--- src/rtl/vend_dispatch.sv ---
// Vend/change actuator executor: queues FSM x/y pulses, drives motor req/ack and hopper pulse/sense.
// Optional stats counters are enabled by defining VEND_DISPATCH_STATS_EN.
module vend_dispatch #(
  parameter int DEPTH     = 4,
  parameter int TIMEOUT   = 255,
  parameter int PULSE_LEN = 8
) (
  input  logic       clk,
  input  logic       rst,
  input  logic       x,
  input  logic       y,
  output logic       motor_req,
  input  logic       motor_ack,
  output logic       hopper_pulse,
  input  logic       hopper_sense,
  output logic       busy,
  output logic       overflow,
  output logic       fault,
  output logic [7:0] vend_count,
  output logic [7:0] change_count
);

  localparam int AW = $clog2(DEPTH);

  typedef enum logic [2:0] {IDLE, VEND, CHANGE, WAIT_COIN, FAULT} state_t;

  state_t          state_q, state_d;
  logic [DEPTH-1:0] chg_q;
  logic [AW-1:0]   wr_q, rd_q;
  logic [AW:0]     cnt_q, cnt_d;
  logic [7:0]      timer_q, timer_d;
  logic [7:0]      pcnt_q, pcnt_d;
  logic            chg_cur_q, chg_cur_d;
  logic            motor_req_q, hopper_pulse_q, busy_q, overflow_q, fault_q;
  logic            pop, full, push_ok, drop;

  // Pop only from IDLE, so FAULT freezes the queue while pushes still land.
  assign pop     = (state_q == IDLE) && (cnt_q != '0);
  assign full    = (cnt_q == (AW+1)'(DEPTH));
  assign push_ok = x && (!full || pop);
  assign drop    = x && full && !pop;

  always_comb begin
    cnt_d = cnt_q;
    case ({push_ok, pop})
      2'b10:   cnt_d = cnt_q + 1'b1;
      2'b01:   cnt_d = cnt_q - 1'b1;
      default: cnt_d = cnt_q;
    endcase
  end

  always_comb begin
    state_d   = state_q;
    timer_d   = timer_q;
    pcnt_d    = pcnt_q;
    chg_cur_d = chg_cur_q;
    case (state_q)
      IDLE: begin
        if (cnt_q != '0) begin
          chg_cur_d = chg_q[rd_q];
          timer_d   = '0;
          state_d   = VEND;
        end
      end
      VEND: begin
        // Ack wins over a timer that has just reached TIMEOUT.
        if (motor_ack) begin
          if (chg_cur_q) begin
            pcnt_d  = '0;
            state_d = CHANGE;
          end else begin
            state_d = IDLE;
          end
        end else if (timer_q == 8'(TIMEOUT)) begin
          state_d = FAULT;
        end else begin
          timer_d = timer_q + 8'd1;
        end
      end
      CHANGE: begin
        if (pcnt_q == 8'(PULSE_LEN - 1)) begin
          timer_d = '0;
          state_d = WAIT_COIN;
        end else begin
          pcnt_d = pcnt_q + 8'd1;
        end
      end
      WAIT_COIN: begin
        if (hopper_sense)                  state_d = IDLE;
        else if (timer_q == 8'(TIMEOUT))   state_d = FAULT;
        else                               timer_d = timer_q + 8'd1;
      end
      FAULT:   state_d = FAULT;
      default: state_d = IDLE;
    endcase
  end

  always_ff @(posedge clk) begin
    if (rst) begin
      state_q        <= IDLE;
      chg_q          <= '0;
      wr_q           <= '0;
      rd_q           <= '0;
      cnt_q          <= '0;
      timer_q        <= '0;
      pcnt_q         <= '0;
      chg_cur_q      <= 1'b0;
      motor_req_q    <= 1'b0;
      hopper_pulse_q <= 1'b0;
      busy_q         <= 1'b0;
      overflow_q     <= 1'b0;
      fault_q        <= 1'b0;
    end else begin
      state_q   <= state_d;
      cnt_q     <= cnt_d;
      timer_q   <= timer_d;
      pcnt_q    <= pcnt_d;
      chg_cur_q <= chg_cur_d;
      if (push_ok) begin
        chg_q[wr_q] <= y;
        wr_q        <= wr_q + 1'b1;
      end
      if (pop) rd_q <= rd_q + 1'b1;
      // Outputs registered from next state so they track state_q exactly.
      motor_req_q    <= (state_d == VEND);
      hopper_pulse_q <= (state_d == CHANGE);
      busy_q         <= (state_d != IDLE) || (cnt_d != '0);
      overflow_q     <= overflow_q | drop;
      fault_q        <= (state_d == FAULT);
    end
  end

  assign motor_req    = motor_req_q;
  assign hopper_pulse = hopper_pulse_q;
  assign busy         = busy_q;
  assign overflow     = overflow_q;
  assign fault        = fault_q;

`ifdef VEND_DISPATCH_STATS_EN
  logic [7:0] vend_cnt_q, chg_cnt_q;
  logic       vend_inc, chg_inc;

  assign vend_inc = (state_q == VEND) && motor_ack;
  assign chg_inc  = (state_q == WAIT_COIN) && hopper_sense;

  always_ff @(posedge clk) begin
    if (rst) begin
      vend_cnt_q <= '0;
      chg_cnt_q  <= '0;
    end else begin
      if (vend_inc) vend_cnt_q <= vend_cnt_q + 8'd1;
      if (chg_inc)  chg_cnt_q  <= chg_cnt_q + 8'd1;
    end
  end

  assign vend_count   = vend_cnt_q;
  assign change_count = chg_cnt_q;
`else
  assign vend_count   = 8'd0;
  assign change_count = 8'd0;
`endif

endmodule
--- config.mk ---
export PLATFORM = ihp-sg13g2
export DESIGN_NAME = vend_dispatch
export DESIGN_NICKNAME = d
export VERILOG_FILES = /design/src/rtl/vend_dispatch.sv
export SDC_FILE = /design/constraint.sdc
export NUM_CORES = 1
export LEC_CHECK = 0
export ABC_AREA = 1
export BUFFER_PORTS_ARGS = -buffer_cell sg13g2_buf_2
export CORE_MARGIN = 24
export CORE_UTILIZATION = 40
export DETAILED_ROUTE_END_ITERATION = 7
export GPL_TIMING_DRIVEN = 0
export PLACE_DENSITY_LB_ADDON = 0.05
export SYNTH_ARGS = -nofsm -noshare
export SYNTH_HDL_FRONTEND = slang
export SYNTH_SLANG_ARGS = --single-unit
--- constraint.sdc ---
create_clock -name clk -period 3.3 [get_ports clk]
set_input_delay 0.495 -clock clk [delete_from_list [all_inputs] [get_ports clk]]
set_output_delay 0.495 -clock clk [all_outputs]
set_load 0.01 [all_outputs]
After elaboration in Yosys (flattened, before gate mapping) --
Cells that the tools add are included.
Operators by class: mux-type cells 23, reductions and logical operators 18, bitwise operators 1, equal/unequal tests 19, order comparisons 3, add/subtract/negate cells 6
Operator list (number):
- $mux 8 | 8
- $pmux 8 s4 | 1
- $add 8x1->8 const B | 2
- $pmux 8 s2 | 1
- $mux 3 | 5
- $pmux 3 s5 | 1
- $ne 2x2->1 const B | 6
- $eq 3x2->1 const B | 3
- $eq 3x3->1 const B | 3
- $reduce_bool 3->1 | 3
- $eq 8x3->1 const B | 1
- $eq 8x8->1 const B | 1
- $eq 3x1->1 const B | 2
- $lt 2x3->1 const B | 2
- $pmux 3 s2 | 1
- $logic_and 1x1->1 | 5
- $reduce_and 5->1 | 1
- $add 2x1->2 const B | 2
- $bwmux 4 | 1
- $reduce_and 4->1 | 1
- $reduce_bool 4->1 | 1
- $add 3x1->3 const B | 1
- $logic_not 3->1 | 1
- $sub 3x1->3 const B | 1
- other kinds (13) | 16
Word-level totals: logic and storage cells 83, register bits after elaboration 36, output and inout port bits 21, input port bits 6

Logic depth before layout (Yosys ltp) --
Gate-level depths: netlist (run 1).
depth after elaboration 8, mapped depth 14, depth with buffers taken out 14

Worst setup path after synthesis (run 1) --
No wires, ideal clock.
kind register -> register, from register timer_q[0] (netlist name), to register pcnt_q[0], cell stages (with the launch flop) 9, slack 2.068 ns, period minus slack after synthesis 1.232 ns, path buffers 0, library setup time 0.126 ns, data arrival time 1.106 ns, required time 3.174 ns, cell sequence dfrbpq_1 nand3_1 nor3_2 nand4_1 a21oi_1 nand2_2 nand2_2 nand2_1 a21oi_2
RTL lines:
- end signal: assignment | line 117 | pcnt_q <= pcnt_d;
- end: declaration | line 32 | logic [7:0] pcnt_q, pcnt_d;

==> results of run 1 <==
state kept, by name, summed over array words and instances (netlist names):
register / cells
hopper_pulse: 1
state_q: 3
timer_q: 8
overflow: 1
wr_q: 2
cnt_q: 3
chg_q: 4
pcnt_q: 8
rd_q: 2
chg_cur_q: 1
busy: 1
motor_req: 1
power by group through the flow:
| stage | Clock [uW] | Sequential [uW] | Combinational (uW) |
|---|---|---|---|
| after detailed placement | 0 | 691 | 311 |
| after global routing | 238 | 688 | 356 |
| final | 209 | 683 | 307 |
| after floorplan | 0 | 687 | 234 |
| after global placement | 0 | 690 | 301 |
| after CTS | 220 | 683 | 312 |
synth_stat cells, drive strengths merged:
| cell type | instances | area, um^2 |
|---|---|---|
| nor2b | 5 | 45.36 |
| inv | 41 | 230.4 |
| nor3 | 15 | 150.6 |
| o21ai | 10 | 90.72 |
| nand2 | 45 | 359.3 |
| tielo | 1 | 7.258 |
| nor2 | 22 | 166.9 |
| xnor2 | 3 | 43.55 |
| nand3b | 1 | 12.70 |
| and3 | 1 | 12.70 |
| and2 | 3 | 27.22 |
| nand2b | 3 | 27.22 |
| dfrbpq | 35 | 1715 |
| a22oi | 1 | 10.85 |
| a21oi | 29 | 290.3 |
| nand3 | 13 | 117.9 |
| tiehi | 1 | 7.258 |
| a221oi | 2 | 29.03 |
| buf | 20 | 152.4 |
| nand4 | 1 | 10.89 |
layout by cell type, fill, tap and decap left out, drive strengths merged, types with 5 or more instances in the layout:
cell / instances
tielo: 16
nand3: 13
nor2b: 5
a21oi: 29
nor3: 15
o21ai: 10
nand2: 45
tiehi: 35
buf: 44
nor2: 22
dfrbpq: 35
inv: 46
cell type report:
cell class / instances / share of cell area, %
repair buffers: 15 / 3.020
plain buffers: 20 / 3.676
tie cells: 51 / 8.928
inverters: 41 / 5.558
multi-input cells: 154 / 33.65
clock inverters: 5 / 0.6565
clock buffers: 9 / 3.151
flip-flops and latches: 35 / 41.36
per-stage QoR:
| step | std cells | instance area, um^2 | hold slack (ps) | util, % | worst slack [ps] |
|---|---|---|---|---|---|
| after floorplan | 301 | 3863 | 264.7 | - | 2068 |
| after global placement | 310 | 3945 | 284.4 | 46.45 | 1815 |
| after detailed placement | 316 | 3988 | 286.9 | 46.97 | 1691 |
| after CTS | 330 | 4146 | 298.8 | 48.82 | 1673 |
| after global routing | 330 | 4146 | 311.2 | 48.82 | 1463 |
| final | 330 | 4146 | 292.8 | 48.82 | 1699 |
cell families after synthesis:
family / Yosys count / share of synthesized area [%]
XOR/XNOR: 3 / 1.242
flip-flops: 35 / 48.89
AND/OR/NAND/NOR: 109 / 26.54
other: 2 / 0.4139
buffers and inverters: 61 / 10.92
AO/OA/AOI/OAI: 42 / 12.00
routing by layer:
layer	part of all wire [%]	track usage [%]
Metal2	52	9.913
Metal3	47	7.138
Metal4	0.87	0
Metal5	0	0
worst min path at each step:
stage	startpoint	endpoint	slack (ps)	cells past startpoint
CTS	overflow	overflow	300	2
floorplan	timer_q[7]	timer_q[7]	260	2
global placement	timer_q[2]	timer_q[2]	280	2
detailed placement	chg_q[0]	chg_q[0]	290	2
finish	chg_q[0]	chg_q[0]	290	2
global route	overflow	overflow	310	2
critical path, cell delays in order (launching register included):
cell      delay [ps]
dfrbpq_1         210
nand3_1          170
nor3_2           160
nand4_1          240
a21oi_1          160
nand2_2          110
nand2_2           60
buf_1            190
nand2_1          100
a21oi_2           70
==> metrics.md, run 1 <==
| Metric | Value |
|---|---|
| First-pass iteration count of the detailed router | 4 |
| WL final | 5.641 mm |
| Tapcell Cnt | 0 |
| GRT Total Usage | 4.191% |
| Worst slew pin tran | 228.6 ps |
| HPWL after detailed placement | 4.435 mm |
| Pins over their slew limit | 0 |
| Crit. Startpoint | timer_q[0] |
| R2R depth | 9 |
| CP Max Fanout | 8 |
| Status | finished, final reports clean |
| Flops & latches, synth | 35 |
| Reg power frac | 57.0% |
| Clock sinks | 35 |
| Wirelength per Cell | 17.09 um |
| Switching Power | 323.7 uW |
| Gate Count Post-Synth | 252 |
| Syn Area/Cell | 13.92 um^2 |
| Post-CTS Setup Inserts | 0 |
| Tcrit/Tclk final | 48.53% |
| Die area | 20,060 um^2 |
| Count of different cell masters after synthesis | 27 |
| CTS resizes | 0 |
| Vias | 1,550 |
| Comb pwr share | 25.6% |
| F_max | 624.5 MHz |
| Synth Cell Area | 3507 um^2 |
| Fin crit period | 1601 ps |
| Power Density | 289.1 nW/um^2 |
| Ys Warns | 1 |
| Internal | 874.8 uW |
| Seq/Total Area, Yosys | 48.89% |
| HP Class | reg2reg |
| Final hold violation count | 0 |
| Crit path kind | reg2reg |
| # setup viols final | 0 |
| Clock Latency Late Sink | 230 ps |
| DR vias/cell | 4.697 |
| PortBufs | 9 |
| Reg area | 1715 um^2 |
| RSZ-0062 raised after global routing | false |
| Slew HR | 90.88% |
| Initial Util | 41.30% |
| Wl on Metal2 | 2.931 mm |
| Area Growth Syn to Fin | 18.21% |
| Routed Metal3 length | 2.660 mm |
| Pins over their fanout limit | 0 |
| Setup total negative slack | 0 ps |
| Clk network pwr share | 17.4% |
| DR iter-0 viols | 79 |
| Initial antenna violation count | 0 |
| Final Total Pwr | 1199 uW |
| Vias in the first global route | 1,626 |
| Switching share of total power | 27.00% |
| Startpoint Class | flop |
| Largest net degree at the start of global routing | 9 |
| GPL Wtd Cong | 0.5026 |
| CP Capture Type | flop |
| CTS Buffer Depth | 2 |
| Clock skew after layout | 6.246 ps |
| CTS tree | done |
| Register-to-Register Setup Slack | 1700 ps |
| Register clock-pin slew on the reported worst setup and hold paths | 40 ps |
| Max cap viols | 0 |
| Grt ovf | 0 |
| Final routed DRC violation total | 0 |
| Filler instances | 539 |
| H-tree depth | 3 |
| Core Region | 8491 um^2 |
| Fin nets | 333 |
| I/O pin cnt | 27 |
| Clk root buf | buf_4 |
| Worst r2r src | timer_q[0] |
| Multi-input logic area | 1395 um^2 |
| Worst reg2reg endpoint | pcnt_q[2] |
| Crit path DAT | 1700 ps |
| Max IR drop VDD | 1860 uV |
| Die W | 141.6 um |
| Crit path to | pcnt_q[2] |
| Leak | 0.2774 uW |
| Cts hold-fix bufs | 0 |
| Core Rows | 24 |
| Num CTS Buffers | 9 |
| Antenna fix cells | 0 |
| Post-DRT Antenna Nets | 0 |
| Metal4 WL post-DR | 49 um |
| Share of cells above drive strength 1 | 11.82% |
| CP required | 3400 ps |
| First-pass GRT wire length | 9.064 mm |
| Die Y | 141.6 um |
(Power assumes the default switching activity.)
==> inputs of run 2 (changes only) <==
==> constraint.sdc (replaced) <==
create_clock -name clk -period 1.5 [get_ports clk]
set_input_delay 0.225 -clock clk [delete_from_list [all_inputs] [get_ports clk]]
set_output_delay 0.225 -clock clk [all_outputs]
set_load 0.01 [all_outputs]
==> metrics.md, run 2 (synthesis gave the netlist of run 1 again) <==
| Metric | Value |
|---|---|
| Initial Util | 41.30% (unchanged) |
| GRT Total Usage | 4.221% (+0.031 points) |
| Inst Count DP | 316 (unchanged) |
| Comb pwr share | 27.5% (+1.9 points) |
| HP Class | in2reg |
| CTS Buffer Depth | 2 (unchanged) |
| Max cap viols | 0 (unchanged) |
| Reg power frac | 55.6% (-1.4 points) |
| Core Rows | 24 (unchanged) |
| Grt ovf | 0 (unchanged) |
| Leak | 0.2675 uW (-3.6%) |
| Hold path endpoint | chg_q[1] |
| Non-filler cells, final | 346 (+4.8%) |
| Cts hold-fix bufs | 0 (unchanged) |
| Clk network pwr share | 16.8% (-0.6 points) |
| Wirelength per Cell | 16.54 um (-3.2%) |
| F_max | 735.8 MHz (+18%) |
| Core Region | 8491 um^2 (unchanged) |
| Initial antenna violation count | 0 (unchanged) |
| CTS tree | done |
| Worst hold margin | 134.4 ps (-158.4 ps) |
| GPL Wtd Cong | 0.5026 (unchanged) |
| Routed Metal3 length | 2.725 mm (+2.4%) |
| Power Density | 628.0 nW/um^2 (+120%) |
| Clk root buf | buf_4 |
| WL final | 5.723 mm (+1.5%) |
| Worst r2r src | state_q[1] |
| Tapcell Cnt | 0 (unchanged) |
| Hold path depth | 2 (unchanged) |
| Post-DRT Antenna Nets | 0 (unchanged) |
| Crit path DAT | 1450 ps (-250 ps) |
| Num CTS Buffers | 9 (unchanged) |
| Area Growth Syn to Fin | 22.97% |
| Fin crit period | 1359 ps (-242.3 ps) |
| Slew HR | 90.63% (-0.25 points) |
| Hold Startpoint | rst |
| Clock Latency Late Sink | 230 ps (about the same) |
| HPWL after detailed placement | 4.435 mm (unchanged) |
| Status | finished, final reports clean |
| Clock skew after layout | 4.898 ps (-1.348 ps) |
| I/O pin cnt | 27 (unchanged) |
| Fin nets | 349 (+4.8%) |
| Most common cell after layout, fill and taps aside | inv_1 |
| Register clock-pin slew on the reported worst setup and hold paths | 40 ps (about the same) |
| DR vias/cell | 4.682 (-0.32%) |
| Antenna fix cells | 0 (unchanged) |
| Switching share of total power | 26.60% (-0.41 points) |
| Commonest non-fill, non-tap cells in the layout | inv_1 (44), nand2_1 (36), buf_1 (36), tiehi (35), dfrbpq_1 (31) |
| Crit path kind | reg2reg |
| Clock sinks | 35 (unchanged) |
| Register-to-Register Setup Slack | 140 ps (-1560 ps) |
| CP Capture Type | flop |
| First-pass GRT wire length | 9.144 mm (+0.88%) |
| Largest net degree at the start of global routing | 9 (unchanged) |
| Max IR drop VDD | 4930 uV (+160%) |
| Die Y | 141.6 um (unchanged) |
| Final Total Pwr | 2709 uW (+130%) |
| First-pass iteration count of the detailed router | 4 (unchanged) |
| PortBufs | 9 (unchanged) |
| Final routed DRC violation total | 0 (unchanged) |
| Pins over their slew limit | 0 (unchanged) |
| Die W | 141.6 um (unchanged) |
| Internal | 1988 uW (+130%) |
| CP Max Fanout | 8 (unchanged) |
| Vias in the first global route | 1,627 (+0.062%) |
| Worst slew pin tran | 234.9 ps (+6.319 ps) |
| Biggest regs | pcnt_q: 8 flops, timer_q: 8 flops, chg_q: 4 flops |
| DR iter-0 viols | 83 (+5.1%) |
| Metal4 WL post-DR | 71 um (+45%) |
| CP required | 1590 ps (-1810 ps) |
| # setup viols final | 0 (unchanged) |
| Wl on Metal2 | 2.926 mm (-0.17%) |
| H-tree depth | 3 (unchanged) |
| Design Area, Final | 4313 um^2 (+4.0%) |
| Startpoint Class | flop |
| Die area | 20,060 um^2 (unchanged) |
| Placed Instance Area | 3988 um^2 (unchanged) |
| Worst reg2reg endpoint | timer_q[4] |
| Tcrit/Tclk final | 90.60% (+42 points) |
| Pins over their fanout limit | 0 (unchanged) |
| Vias | 1,620 (+4.5%) |
| Final hold violation count | 0 (unchanged) |
| R2R depth | 10 (+1) |
| Layout Utilization | 50.79% (+2.0 points) |
| Switching Power | 720.5 uW (+120%) |
| Share of cells above drive strength 1 | 13.87% (+2.1 points) |
## run 2: area by class of cell
class | count | area, um^2
fillers | 539 | 4179
flip-flops and latches | 35 | 1722
multi-input cells | 154 | 1395
tie cells | 51 | 370.1
repair buffers | 31 | 284.9
inverters | 41 | 230.4
plain buffers | 20 | 152.4
clock buffers | 9 | 130.6
clock inverters | 5 | 27.22
## run 2: critical path: stages (launching register included)
cell and delay [ps]:
dfrbpq_2 210, inv_1 70, nor3_2 190, buf_8 140, nand3_1 80, and2_1 100, nand2_2 50, buf_4 100
buf_4 110, nand2_1 50, a221oi_1 110
## run 2: routing by layer
layer | part of all wire [%] | global-route usage (%)
Metal2 | 51 | 10.05
Metal3 | 48 | 7.138
Metal4 | 1.2 | 0
Metal5 | 0 | 0
## run 2: how the worst max path moves through the flow
| stage | endpoint | cells past startpoint | startpoint | slack (ps) |
|---|---|---|---|---|
| after floorplan | pcnt_q[0] | 8 | timer_q[0] | 270 |
| after global placement | pcnt_q[0] | 8 | timer_q[0] | 20 |
| after detailed placement | pcnt_q[2] | 9 | timer_q[0] | -110 |
| after CTS | pcnt_q[2] | 12 | timer_q[0] | 3 |
| after global routing | timer_q[2] | 10 | state_q[1] | -40 |
| final | timer_q[4] | 10 | state_q[1] | 140 |
## run 2: through the flow
step | setup TNS, ps | setup slack, ps
2_1_floorplan | 0 | 267.9
3_3_place_gp | 0 | 15.03
3_5_place_dp | -573.3 | -108.8
4_1_cts | 0 | 2.808
5_1_grt | -85.26 | -38.22
6_report | 0 | 140.9
## run 2: power by group through the flow
| stage | combinational, uW | sequential (uW) | clock (uW) |
|---|---|---|---|
| floorplan | 516 | 1510 | 0 |
| global placement | 662 | 1520 | 0 |
| CTS | 694 | 1500 | 483 |
| detailed placement | 685 | 1520 | 0 |
| global route | 860 | 1520 | 524 |
| finish | 746 | 1510 | 456 |
## run 2: timing repair
item | CTS | global route
pin swaps | 1 | 8
hold endpoints to repair | 0 | 0
gates resized for setup | 3 | 9
setup endpoints to repair | 13 | 17
gates cloned | 0 | 0
setup buffers | 1 | 15
==> inputs of run 3 (changes only) <==
--- a/config.mk
+++ b/config.mk
@@ -5,13 +5,13 @@
 export SDC_FILE = /design/constraint.sdc
 export NUM_CORES = 1
 export LEC_CHECK = 0
-export ABC_AREA = 1
 export BUFFER_PORTS_ARGS = -buffer_cell sg13g2_buf_2
 export CORE_MARGIN = 24
 export CORE_UTILIZATION = 40
 export DETAILED_ROUTE_END_ITERATION = 7
 export GPL_TIMING_DRIVEN = 0
-export PLACE_DENSITY_LB_ADDON = 0.05
+export PLACE_DENSITY = 0.59
+export SETUP_SLACK_MARGIN = 0.3
 export SYNTH_ARGS = -nofsm -noshare
 export SYNTH_HDL_FRONTEND = slang
 export SYNTH_SLANG_ARGS = --single-unit
==> metrics.md, run 3 <==
| Metric | Value |
|---|---|
| Status | finished, final reports clean |
| Register-to-Register Setup Slack | 210 ps (+70 ps) |
| Die area | 20,250 um^2 (+0.92%) |
| Setup total negative slack | 0 ps (unchanged) |
| CP Max Fanout | 3 (-5) |
| Cell taking the most area after synthesis | dfrbpq_1 |
| Inst Count DP | 291 (-7.9%) |
| CP Capture Type | flop |
| DR vias/cell | 5.249 (+12%) |
| Die W | 142.3 um (+0.46%) |
| Filler instances | 490 (-9.1%) |
| Initial antenna violation count | 0 (unchanged) |
| Biggest regs | pcnt_q: 8 flops, timer_q: 8 flops, chg_q: 4 flops |
| Register clock-pin slew on the reported worst setup and hold paths | 40 ps (about the same) |
| I/O pin cnt | 27 (unchanged) |
| Startpoint Class | flop |
| Crit path to | busy |
| Num CTS Buffers | 9 (unchanged) |
| HPWL after detailed placement | 4.624 mm (+4.3%) |
| Layout Utilization | 54.32% (+3.5 points) |
| Final routed DRC violation total | 0 (unchanged) |
| Final Total Pwr | 1975 uW (-27%) |
| WL final | 6.743 mm (+18%) |
| # setup viols final | 0 (unchanged) |
| Post-synthesis compound-gate area fraction | 13.16% (+1.2 points) |
| Flops & latches, synth | 35 (unchanged) |
| Crit path kind | reg2reg |
| Post-synthesis simple-gate area fraction | 23.57% (-3.0 points) |
| GRT Total Usage | 4.750% (+0.53 points) |
| Tcrit/Tclk final | 86.01% (-4.6 points) |
| Ys Warns | 1 (unchanged) |
| Count of different cell masters after synthesis | 34 (+26%) |
| Pins over their fanout limit | 0 (unchanged) |
| Share of cells above drive strength 1 | 17.72% (+3.8 points) |
| R2R depth | 8 (-2) |
| Power Density | 426.0 nW/um^2 (-32%) |
| Design Area, Final | 4636 um^2 (+7.5%) |
| Fin crit period | 1290 ps (-68.86 ps) |
| Non-filler cells, final | 333 (-3.8%) |
| Tapcell Cnt | 0 (unchanged) |
| Clock sinks | 35 (unchanged) |
| DR iter-0 viols | 74 (-11%) |
| Commonest non-fill, non-tap cells in the layout | buf_1 (46), tiehi (35), dfrbpq_1 (26), a21oi_1 (20), inv_1 (19) |
| Final hold violation count | 0 (unchanged) |
| GPL Wtd Cong | 0.4767 (-5.2%) |
| PortBufs | 9 (unchanged) |
| Clock Latency Late Sink | 220 ps (about the same) |
| Initial Util | 41.67% (+0.36 points) |
| Gate Count Post-Synth | 226 (-10%) |
| Clock skew after layout | 6.017 ps (+1.119 ps) |
| Cts hold-fix bufs | 0 (unchanged) |
| XOR/XNOR Fraction of Synth Area | 2.041% (+0.80 points) |
| Worst r2r src | timer_q[3] |
| Largest stage delay on the critical path | 190 ps (-20 ps) |
| CP required | 1610 ps (+20 ps) |
| HP Class | in2reg |
| Fin nets | 336 (-3.7%) |
| First-pass GRT wire length | 10.44 mm (+14%) |
| Core Region | 8535 um^2 (+0.51%) |
| Synth top area share | 48.22% (-0.67 points) |
| Largest family of logic cells by synthesized area | simple AND/OR/NAND/NOR gates |
| Syn Area/Cell | 15.74 um^2 (+13%) |
| Leak | 0.2639 uW (-1.3%) |
| Die Y | 142.3 um (+0.46%) |
| CP max stage cell | dfrbpq_2 |
| Max IR drop VDD | 3050 uV (-38%) |
| Wirelength per Cell | 20.25 um (+22%) |
| H-tree depth | 3 (unchanged) |
| Worst slew pin tran | 218.6 ps (-16.27 ps) |
| Post-DRT Antenna Nets | 0 (unchanged) |
| Placed Instance Area | 4048 um^2 (+1.5%) |
| Primary FF master, synth | dfrbpq_1 |
| Max cap viols | 0 (unchanged) |
| Area Growth Syn to Fin | 30.36% |
| Vias in the first global route | 1,706 (+4.9%) |
| Synth area leaders | dfrbpq_1 (48%), a21oi_1 (5.9%), buf_1 (4.9%) |
| CTS Buffer Depth | 2 (unchanged) |
| CTS tree | done |
| Synth Cell Area | 3556 um^2 (+1.4%) |
| Antenna fix cells | 0 (unchanged) |
| Largest net degree at the start of global routing | 9 (unchanged) |
| Most common cell after layout, fill and taps aside | buf_1 |
| Most common cell in the netlist | dfrbpq_1 |
| F_max | 775.1 MHz (+5.3%) |
| Slew HR | 91.28% (+0.65 points) |
| Pins over their slew limit | 0 (unchanged) |
| Crit path DAT | 1400 ps (-50 ps) |
| First-pass iteration count of the detailed router | 4 (unchanged) |
| Clk root buf | buf_4 |
| Grt ovf | 0 (unchanged) |
| Core Rows | 24 (unchanged) |
| Mux contribution to synthesized area | 5.153% (+5.2 points) |
| Worst reg2reg endpoint | busy |
| Seq/Total Area, Yosys | 48.22% (-0.67 points) |
| RSZ-0062 raised after global routing | true |
| Synth top cells by count | dfrbpq_1 (35), buf_1 (24), a21oi_1 (23) |
| Worst-path cell chain | and4_2 > nand4_1 > buf_1 > buf_2 > a22oi_1 > buf_2 > nand4_1 > and2_1 |
| Vias | 1,748 (+7.9%) |
| Crit. Startpoint | timer_q[3] |
## run 3: cell types whose count changed in the layout (fill, tap and decap cells not counted), moves of 9 or more
cell | before | now
nand2_2 | 9 | 0
inv_1 | 44 | 19
and2_1 | 3 | 15
buf_1 | 36 | 46
nand2_1 | 36 | 14
## run 3: final cells by class
type / instances / area (um^2) / area share, %
clock buffers: 9 / 130.6 / 2.818
multi-input cells: 150 / 1638 / 35.34
clock inverters: 5 / 27.22 / 0.5871
flip-flops and latches: 35 / 1731 / 37.34
repair buffers: 44 / 440.9 / 9.511
inverters: 14 / 76.20 / 1.644
tie cells: 51 / 370.1 / 7.984
plain buffers: 25 / 221.4 / 4.775
## run 3: kinds of logic (layout without fill, tap and decap cells)
logic type | count (synthesis) | count (layout)
and+or+nand+nor | 90 | 90
DFF | 35 | 35
xor gates and xnor gates | 5 | 5
muxes | 9 | 9
other | 2 | 51
buffers and inverters | 39 | 97
AOI/OAI and AO/OA | 46 | 46
## run 3: per-stage QoR
step / hold slack [ps] / setup WS [ps]
after floorplan: 265.4 / 299.8
after global placement: 274.2 / 82.75
after detailed placement: 274.8 / -85.69
after CTS: 155.9 / 211.3
after global routing: 156.9 / 136.7
final: 166.2 / 209.8
## run 3: worst min path at each step
stage                from         end  slack (ps)  cells past startpoint
2_1_floorplan  timer_q[7]  timer_q[7]         270                      2
3_3_place_gp     overflow    overflow         270                      2
3_5_place_dp     overflow    overflow         270                      2
4_1_cts               rst  state_q[0]         160                      2
5_1_grt               rst  state_q[0]         160                      2
6_report              rst  state_q[0]         170                      2
## run 3: what timing repair did
action | in CTS | in global routing
resized for setup | 27 | 14
cloned | 0 | 0
endpoints found under the setup margin | 28 | 27
pin swaps | 15 | 14
setup buffers | 20 | 8
## run 3: worst max-delay path, delay by kind of cell (launching register included)
family	cells	cell delay [ps]
flops	1	190
compound gates	1	140
buf+inv	3	320
simple gates	4	530
## run 3: where the power goes
group          switching, uW  internal, uW  total [uW]
Combinational            106           105         211
Clock                    221           229         450
Sequential              15.2          1300        1310
Total                    342          1630        1970
## run 3: metal layers
metal   global-route usage [%]  vias up  wire length [um]
Metal4                       0        0               365
Metal1                       -      964                 -
Metal2                   12.01      730              3536
Metal3                   7.507       54              2841
Metal5                       0        -                 0
